--- src/rtl/multicycle_ctrl.sv ---
// multicycle_ctrl
// Multi-cycle control FSM for the 16-bit datapath. Sequences one instruction
// at a time through FETCH -> DECODE -> EXEC [-> MEM [-> WB]] and drives the
// datapath enables, mux selects and the unified-memory request.
//
// Ports:
//   clk, rst_n      clock (rising edge), asynchronous active-low reset
//   opcode[7:0]     {instr[15:12], instr[7:4]} from the decoder
//   itype[1:0]      00 rType, 01 iType, 10 pType, 11 jType
//   cond[3:0]       Jcond condition code (instr[11:8])
//   flags[4:0]      {C,L,F,Z,N} from the flag register
//   mem_ready       memory completes the current request this cycle
//   ir_en, pc_en    instruction register / PC load enables
//   pc_src[1:0]     00 PC+1, 01 register target
//   mem_req, mem_we memory request valid / write
//   addr_sel        0 PC, 1 register address
//   reg_we          regfile write
//   wb_sel[1:0]     00 ALU, 01 memory data, 10 PC+1
//   alu_b_sel       0 register B, 1 immediate
//   flags_we        latch ALU flags
//   state[2:0]      current FSM state (debug)
//   retired         completed-instruction counter
module multicycle_ctrl #(
  parameter int PC_W = 16
) (
  input  logic            clk,
  input  logic            rst_n,
  input  logic [7:0]      opcode,
  input  logic [1:0]      itype,
  input  logic [3:0]      cond,
  input  logic [4:0]      flags,
  input  logic            mem_ready,
  output logic            ir_en,
  output logic            pc_en,
  output logic [1:0]      pc_src,
  output logic            mem_req,
  output logic            mem_we,
  output logic            addr_sel,
  output logic            reg_we,
  output logic [1:0]      wb_sel,
  output logic            alu_b_sel,
  output logic            flags_we,
  output logic [2:0]      state,
  output logic [PC_W-1:0] retired
);

  localparam logic [2:0] S_FETCH  = 3'd0;
  localparam logic [2:0] S_DECODE = 3'd1;
  localparam logic [2:0] S_EXEC   = 3'd2;
  localparam logic [2:0] S_MEM    = 3'd3;
  localparam logic [2:0] S_WB     = 3'd4;

  localparam logic [1:0] T_R = 2'b00;
  localparam logic [1:0] T_I = 2'b01;
  localparam logic [1:0] T_P = 2'b10;
  localparam logic [1:0] T_J = 2'b11;

  localparam logic [7:0] OP_NOP   = 8'h00;
  localparam logic [7:0] OP_CMPU  = 8'h08;
  localparam logic [7:0] OP_CMP   = 8'h0B;
  localparam logic [7:0] OP_LOAD  = 8'h40;
  localparam logic [7:0] OP_STOR  = 8'h44;
  localparam logic [7:0] OP_JALR  = 8'h48;
  localparam logic [7:0] OP_JCOND = 8'h4C;

  logic [2:0]      state_reg, state_next;
  logic [PC_W-1:0] retired_reg;

  logic            ir_en_c, pc_en_c, mem_req_c, mem_we_c, addr_sel_c;
  logic            reg_we_c, alu_b_sel_c, flags_we_c;
  logic [1:0]      pc_src_c, wb_sel_c;
  logic            taken;
  logic            is_nop, is_cmp;

  wire flag_c = flags[4];
  wire flag_l = flags[3];
  wire flag_f = flags[2];
  wire flag_z = flags[1];
  wire flag_n = flags[0];

  always_comb begin
    taken = 1'b0;
    case (cond)
      4'h0: taken = flag_z;
      4'h1: taken = !flag_z;
      4'h2: taken = flag_c;
      4'h3: taken = !flag_c;
      4'h4: taken = flag_l;
      4'h5: taken = !flag_l;
      4'h6: taken = flag_n;
      4'h7: taken = !flag_n;
      4'h8: taken = flag_f;
      4'h9: taken = !flag_f;
      4'hA: taken = !flag_l && !flag_z;
      4'hB: taken = flag_l || flag_z;
      4'hC: taken = !flag_n && !flag_z;
      4'hD: taken = flag_n || flag_z;
      4'hE: taken = 1'b1;
      default: taken = 1'b0;
    endcase
  end

  // Compares (register and immediate forms) update flags only.
  assign is_nop = (opcode == OP_NOP);
  assign is_cmp = (opcode == OP_CMP) || (opcode == OP_CMPU) ||
                  (opcode[7:4] == 4'b1011) || (opcode[7:4] == 4'b1100);

  always_comb begin
    state_next  = state_reg;
    ir_en_c     = 1'b0;
    pc_en_c     = 1'b0;
    pc_src_c    = 2'b00;
    mem_req_c   = 1'b0;
    mem_we_c    = 1'b0;
    addr_sel_c  = 1'b0;
    reg_we_c    = 1'b0;
    wb_sel_c    = 2'b00;
    alu_b_sel_c = 1'b0;
    flags_we_c  = 1'b0;
    case (state_reg)
      S_FETCH: begin
        mem_req_c = 1'b1;
        if (mem_ready) begin
          ir_en_c    = 1'b1;
          state_next = S_DECODE;
        end
      end
      S_DECODE: state_next = S_EXEC;
      S_EXEC: begin
        state_next = S_FETCH;
        pc_en_c    = 1'b1;
        case (itype)
          T_R, T_I: begin
            alu_b_sel_c = (itype == T_I);
            flags_we_c  = !is_nop;
            reg_we_c    = !(is_nop || is_cmp);
          end
          T_P: begin
            // Only LOAD/STOR go to memory; anything else retires as a NOP.
            if (opcode == OP_LOAD || opcode == OP_STOR) begin
              pc_en_c    = 1'b0;
              state_next = S_MEM;
            end
          end
          T_J: begin
            if (opcode == OP_JALR) begin
              reg_we_c = 1'b1;
              wb_sel_c = 2'b10;
              pc_src_c = 2'b01;
            end else if (opcode == OP_JCOND) begin
              pc_src_c = taken ? 2'b01 : 2'b00;
            end
          end
          default: ;
        endcase
      end
      S_MEM: begin
        mem_req_c  = 1'b1;
        addr_sel_c = 1'b1;
        mem_we_c   = (opcode == OP_STOR);
        if (mem_ready) begin
          if (opcode == OP_STOR) begin
            pc_en_c    = 1'b1;
            state_next = S_FETCH;
          end else begin
            state_next = S_WB;
          end
        end
      end
      S_WB: begin
        reg_we_c   = 1'b1;
        wb_sel_c   = 2'b01;
        pc_en_c    = 1'b1;
        state_next = S_FETCH;
      end
      default: state_next = S_FETCH;
    endcase
  end

  always_ff @(posedge clk or negedge rst_n) begin
    if (!rst_n) begin
      state_reg   <= S_FETCH;
      retired_reg <= '0;
    end else begin
      state_reg <= state_next;
      if (pc_en_c)
        retired_reg <= retired_reg + {{(PC_W-1){1'b0}}, 1'b1};
    end
  end

  // Reset masks every strobe combinationally so a request in flight drops
  // immediately rather than at the next edge.
  assign ir_en     = rst_n & ir_en_c;
  assign pc_en     = rst_n & pc_en_c;
  assign pc_src    = rst_n ? pc_src_c : 2'b00;
  assign mem_req   = rst_n & mem_req_c;
  assign mem_we    = rst_n & mem_we_c;
  assign addr_sel  = rst_n & addr_sel_c;
  assign reg_we    = rst_n & reg_we_c;
  assign wb_sel    = rst_n ? wb_sel_c : 2'b00;
  assign alu_b_sel = rst_n & alu_b_sel_c;
  assign flags_we  = rst_n & flags_we_c;
  assign state     = state_reg;
  assign retired   = retired_reg;

endmodule

--- config.mk ---
export PLATFORM = asap7
export DESIGN_NAME = multicycle_ctrl
export DESIGN_NICKNAME = d
export VERILOG_FILES = /design/src/rtl/multicycle_ctrl.sv
export SDC_FILE = /design/constraint.sdc
export NUM_CORES = 1
export LEC_CHECK = 0
export BUFFER_PORTS_ARGS = -buffer_cell BUFx2_ASAP7_75t_R
export CAP_MARGIN = 30
export CORE_ASPECT_RATIO = 2
export CORE_MARGIN = 1
export CORE_UTILIZATION = 30
export CORNER = BC
export DETAILED_ROUTE_END_ITERATION = 7
export HOLD_SLACK_MARGIN = 2.0
export SYNTH_ARGS = -nofsm -noshare
export SYNTH_HDL_FRONTEND = slang
export SYNTH_SLANG_ARGS = --single-unit
--- constraint.sdc ---
# times in ps, capacitances in fF
create_clock -name clk -period 258 [get_ports clk]
set_input_delay 0 -clock clk [delete_from_list [all_inputs] [get_ports clk]]
set_output_delay 0 -clock clk [all_outputs]
set_load 2 [all_outputs]
# Yosys cells after proc, flatten, opt, wreduce, memory -nomap -nowiden
# Cells that the tools add are included.
[classes]
n_eq_ne = 31
add_sub_neg = 1
bitwise = 8
n_reduce_logical = 23
mux = 34
[op_table]
columns = ["op", "n"]
rows = [
  ["$eq 4x4->1 const B", 9],
  ["$eq 8x7->1 const B", 4],
  ["$mux 1", 19],
  ["$add 16x1->16 const B", 1],
  ["$eq 4x3->1 const B", 4],
  ["$eq 8x4->1 const B", 2],
  ["$pmux 1 s15", 1],
  ["$mux 2", 6],
  ["$pmux 3 s4", 1],
  ["$mux 3", 3],
  ["$and 1x1->1", 8],
  ["$eq 4x2->1 const B", 2],
  ["$logic_not 8->1", 1],
  ["$logic_not 1->1", 7],
  ["$logic_or 1x1->1", 7],
  ["$eq 3x2->1 const B", 2],
  ["$eq 2x2->1 const B", 2],
  ["$eq 4x1->1 const B", 1],
  ["$logic_not 4->1", 1],
  ["$ne 2x2->1 const B", 2],
  ["$pmux 1 s2", 2],
  ["$pmux 2 s2", 1],
  ["$reduce_or 2->1", 2],
  ["$eq 3x1->1 const B", 1],
  ["7 further kinds", 8],
]
[word_totals]
in_bits = 22
output_inout_bits = 31
regBits = 19
elab_cells = 99

# Longest topological paths before layout
[depth]
ltp_word = 9
depth_mapped = 7
ltp_nobuf = 6

# Worst setup path before layout
# OpenSTA, ideal clock, no wires.
[synth_path]
path_type = "register to register"
startpoint = "register retired_reg[1] (netlist: retired[1])"
endpoint = "register retired_reg[10] (netlist: retired[10])"
slack_ps = 53.2
path_stages_with_launch = 7
t_arrival_ps = 189.5
n_path_buf = 1
synth_period_minus_slack_ps = 204.8
cell_sequence = "DFFASRHQNx1 -> OR4x1 -> OR3x1 -> OR2x2 -> BUFx3 -> OR5x1 -> XNOR2x1"
[synth_between]
elab_chain_cells = 1
[synth_lines]
columns = ["item", "line_no", "source"]
rows = [
  ["start: declaration", "67", "logic [PC_W-1:0] retired_reg;"],
  ["start signal: assignment", "187", "retired_reg <= retired_reg + {{(PC_W-1){1'b0}}, 1'b1};"],
  ["$add 16x1->16", "187", ""],
]
# No other way between the ends.
# A chain may end at the register's enable or synchronous reset.

# Final worst setup path
[layout_path]
startpoint = "register state_reg[1] (netlist: state[1])"
endpoint = "output pc_en"
[layout_between]
elab_chain_cells = 3
elab_cells_between_ends = 5
classes_between = "eq/ne: 3; mux: 1; bitwise: 1"
[layout_lines]
columns = ["item", "line_no", "source"]
rows = [
  ["start: declaration", "66", "logic [2:0] state_reg, state_next;"],
  ["start signal: assignment", "185", "state_reg <= state_next;"],
  ["$eq 3x3->1 / $eq 3x2->1 (equally long branches)", "120", "case (state_reg)"],
  ["$pmux 1 s3 (*)", "120", ""],
  ["$and 1x1->1 (*)", "194", "assign pc_en = rst_n & pc_en_c;"],
  ["end: declaration", "34", "output logic pc_en,"],
]
# Every way passes the cells marked *; elsewhere a longest branch is shown, timed or not.

==> run summary <==
The run finished with clean final reports. The highest net fanout along the worst path is 17, and the average wire per standard cell is 1.40 um. The core occupancy in the finished layout is 0.414, and the fraction of final layout cells sized beyond drive strength 1 is 0.382. STA puts the critical path data arrival time at 217 ps. Kind of start point of the critical path: a flip-flop. The leakage power was 15.0 nW; the number of buffers between clock root and the deepest sink was 2. The worst-case IR drop observed on VDD is 9.66 mV. The run gives 1 as the deepest level of the CTS H-tree. Setup repair after global routing left no endpoint under its margin. Effective utilization at floorplan: 0.305.

In this run the critical register-to-register path is captured at retired[3]. For the overall die area, the log shows 108 um2. Measured along the y axis, the die boundary spans 13.7 um. Buffers placed on the I/O ports in this run total 51.

Entering global routing, the biggest net connects 25 pins. Critical path depth: 6. By startpoint and endpoint, the worst setup path is classified as reg -> out.

For this design, the sink count on the clock tree is 19. The HPWL reported at the end of detailed placement is 374 um, and the register bit total from synthesis is 19. TritonCTS built the clock tree. The via count came out at 1673. The launching point of the worst reg2reg path is state[1]. In the synthesized netlist the dominant register cell turns out to be DFFASRHQNx1. The worst setup path is captured at an output pin. By area the synthesized netlist is led by DFFASRHQNx1, INVx1, XNOR2x1. The combined buffer and inverter count along the critical path is 2.

The completed layout was analyzed and its total power is 556 uW. The number of cells on the worst reg-to-reg path is 6. The clock period could shrink to 217 ps.

For the clock tree skew after final layout, the log shows 1.92 ps. Measured along the x axis, the die boundary spans 7.86 um. The logs give 0.511 for the final weighted congestion of routability-driven global placement and 1706 for the number of global-route vias before repair. Counting distinct cell types in the post-synthesis netlist gives 31.

In this run the register-to-register setup slack is 42 ps. The register with the most flip-flops in the layout has 16 of them. The final worst-path cycle share was 0.842; the highest achievable clock rate was 4600 MHz. The number of gates resized after CTS was 0.

The total setup violations reported at the end of the flow is 0, and the average footprint of a synthesized cell is 0.126 um2. By count the netlist is led by INVx1, DFFASRHQNx1, OR3x1, AND3x1. The number of warnings printed during yosys synthesis is 1.

The critical path starts at state[1]. Summed over all layers, the routed wires come to 453 um. Final hold violation count: 0.

After the first detailed-routing iteration, the DRC count stood at 39. Among cell families on the critical path, the largest total delay comes from flip-flops. The classification of the worst-slack hold path was in -> async. 0 antenna diodes ended up in the layout. The worst-margin pin slew is 53.8 ps, and the number of rows in the core area is 43. The later pin in the worst-skew pair is clocked with a latency of 39 ps. The largest stage delay on the critical path came out at 58 ps. Total DRC errors in the routed layout: 0. The most common cell in the synthesized netlist is INVx1.

The number of buffers inserted during clock tree synthesis was 3. The async set-reset flop share out of synthesis was 1.00; the headroom to the max-slew limit was 0.832. The tools report the final net count as 261. Compared with the post-synthesis result, the final layout area differs by 35.8%. The area of the mapped netlist is 20.6 um2, and the share of Yosys cell area claimed by the top area cell type is 0.349. The tools report the number of antenna-violating nets in the routed design as 0. Global routing finished with a remaining overflow of 0. Max-slew violation count: 0.

Among all stages on the critical path, the largest delay is contributed by DFFASRHQNx1. The total power per unit cell area works out to 19900 nW/um2. The sequential element share of the synthesized area is 0.349, and the final setup TNS is 0 ps. Synthesis produced a netlist whose cell count is 164.

After detailed routing, the number of vias per cell comes to 5.16. Library cell with the largest summed area after synthesis: DFFASRHQNx1. The core region is 67.7 um2.

The tools report the max capacitance violation total as 0. Traced cell by cell, the critical path runs through INVx3, AND5x1, AOI22x1, OA21x2, NOR2x1, BUFx2. Count of pins on the block boundary: 53. The first global-routing pass estimated 752 um of wire. The tree is rooted in a BUFx4. The termination of the worst setup path is pc_en. The first detailed-routing pass ran for 2 iterations. The combined global-route utilization of all metal layers is 0.0540, and the clock slew at the register clock pins of the worst setup and hold paths is 16 ps. For the worst setup path, the data required time is 258 ps.
[layout by cell type, fill, tap and decap left out, types with 8 or more instances in the layout]
master / n
AND3x1: 11
TIEHIx1: 19
OR3x1: 12
BUFx2: 57
XNOR2x1: 8
DFFASRHQNx1: 19
OR4x1: 8
NOR2x1: 8
INVx1: 34
[per-stage QoR]
stage                     hold slack, ps  area, um2  setup slack (ps)  cells
final                              0.819       28.0              40.8    324
after global routing                2.86       28.0              35.6    324
after CTS                           3.22       28.0              41.0    324
after detailed placement            20.9       27.3              45.0    315
after global placement              21.0       27.3              47.6    315
after floorplan                    -16.9       21.4              53.2    182
[final cells by class]
type | count | area (um2)
Tap cell | 86 | 2.51
Sequential cell | 19 | 7.20
Inverter | 36 | 1.62
Fill cell | 384 | 39.7
Clock buffer | 4 | 0.379
Timing Repair Buffer | 57 | 4.17
Multi-Input combinational cell | 102 | 11.3
Tie cell | 20 | 0.875
[repair_timing]
action                    4_1_cts  5_1_grt
setup buffers                   0        0
hold buffers                    5        0
hold endpoints to repair       22        0
[layer usage]
layer | wire length [um] | global-route usage | vias up
M7 | 0 | 0 | -
M2 | 145 | 0.0929 | 896
M4 | 38 | 0.0203 | 19
M6 | 0 | 0 | 0
M3 | 249 | 0.121 | 84
M5 | 18 | 0.0252 | 0
M1 | - | - | 674
[worst min-delay path by stage]
stage                      from         end  slack (ps)  cells past startpoint
after global placement    rst_n  retired[4]          21                      2
after detailed placement  rst_n  retired[5]          21                      2
final                     rst_n  retired[3]         0.8                      4
after global routing      rst_n  retired[3]           3                      4
after floorplan           rst_n  retired[0]         -17                      0
after CTS                 rst_n  retired[3]           3                      4
[kinds of logic after synthesis]
| group | count (synthesis) | share of synthesized area |
|---|---|---|
| other cells | 2 | 0.00424 |
| flops | 19 | 0.349 |
| simple gates | 62 | 0.292 |
| buf+inv | 41 | 0.100 |
| compound gates | 26 | 0.140 |
| xor+xnor | 14 | 0.114 |
[power by group]
group,switching (mW),internal [mW]
registers,0.0438,0.158
clock network,0.0348,0.0329
logic,0.143,0.143
[worst reg2reg max path, stage delays in order, from the launching register on]
cell	delay [ps]
DFFASRHQNx1	58
INVx3	16
AND5x1	32
AOI22x1	10
OA21x2	30
OR4x1	36
XNOR2x2	21
Power figures use the tool's default switching activity.
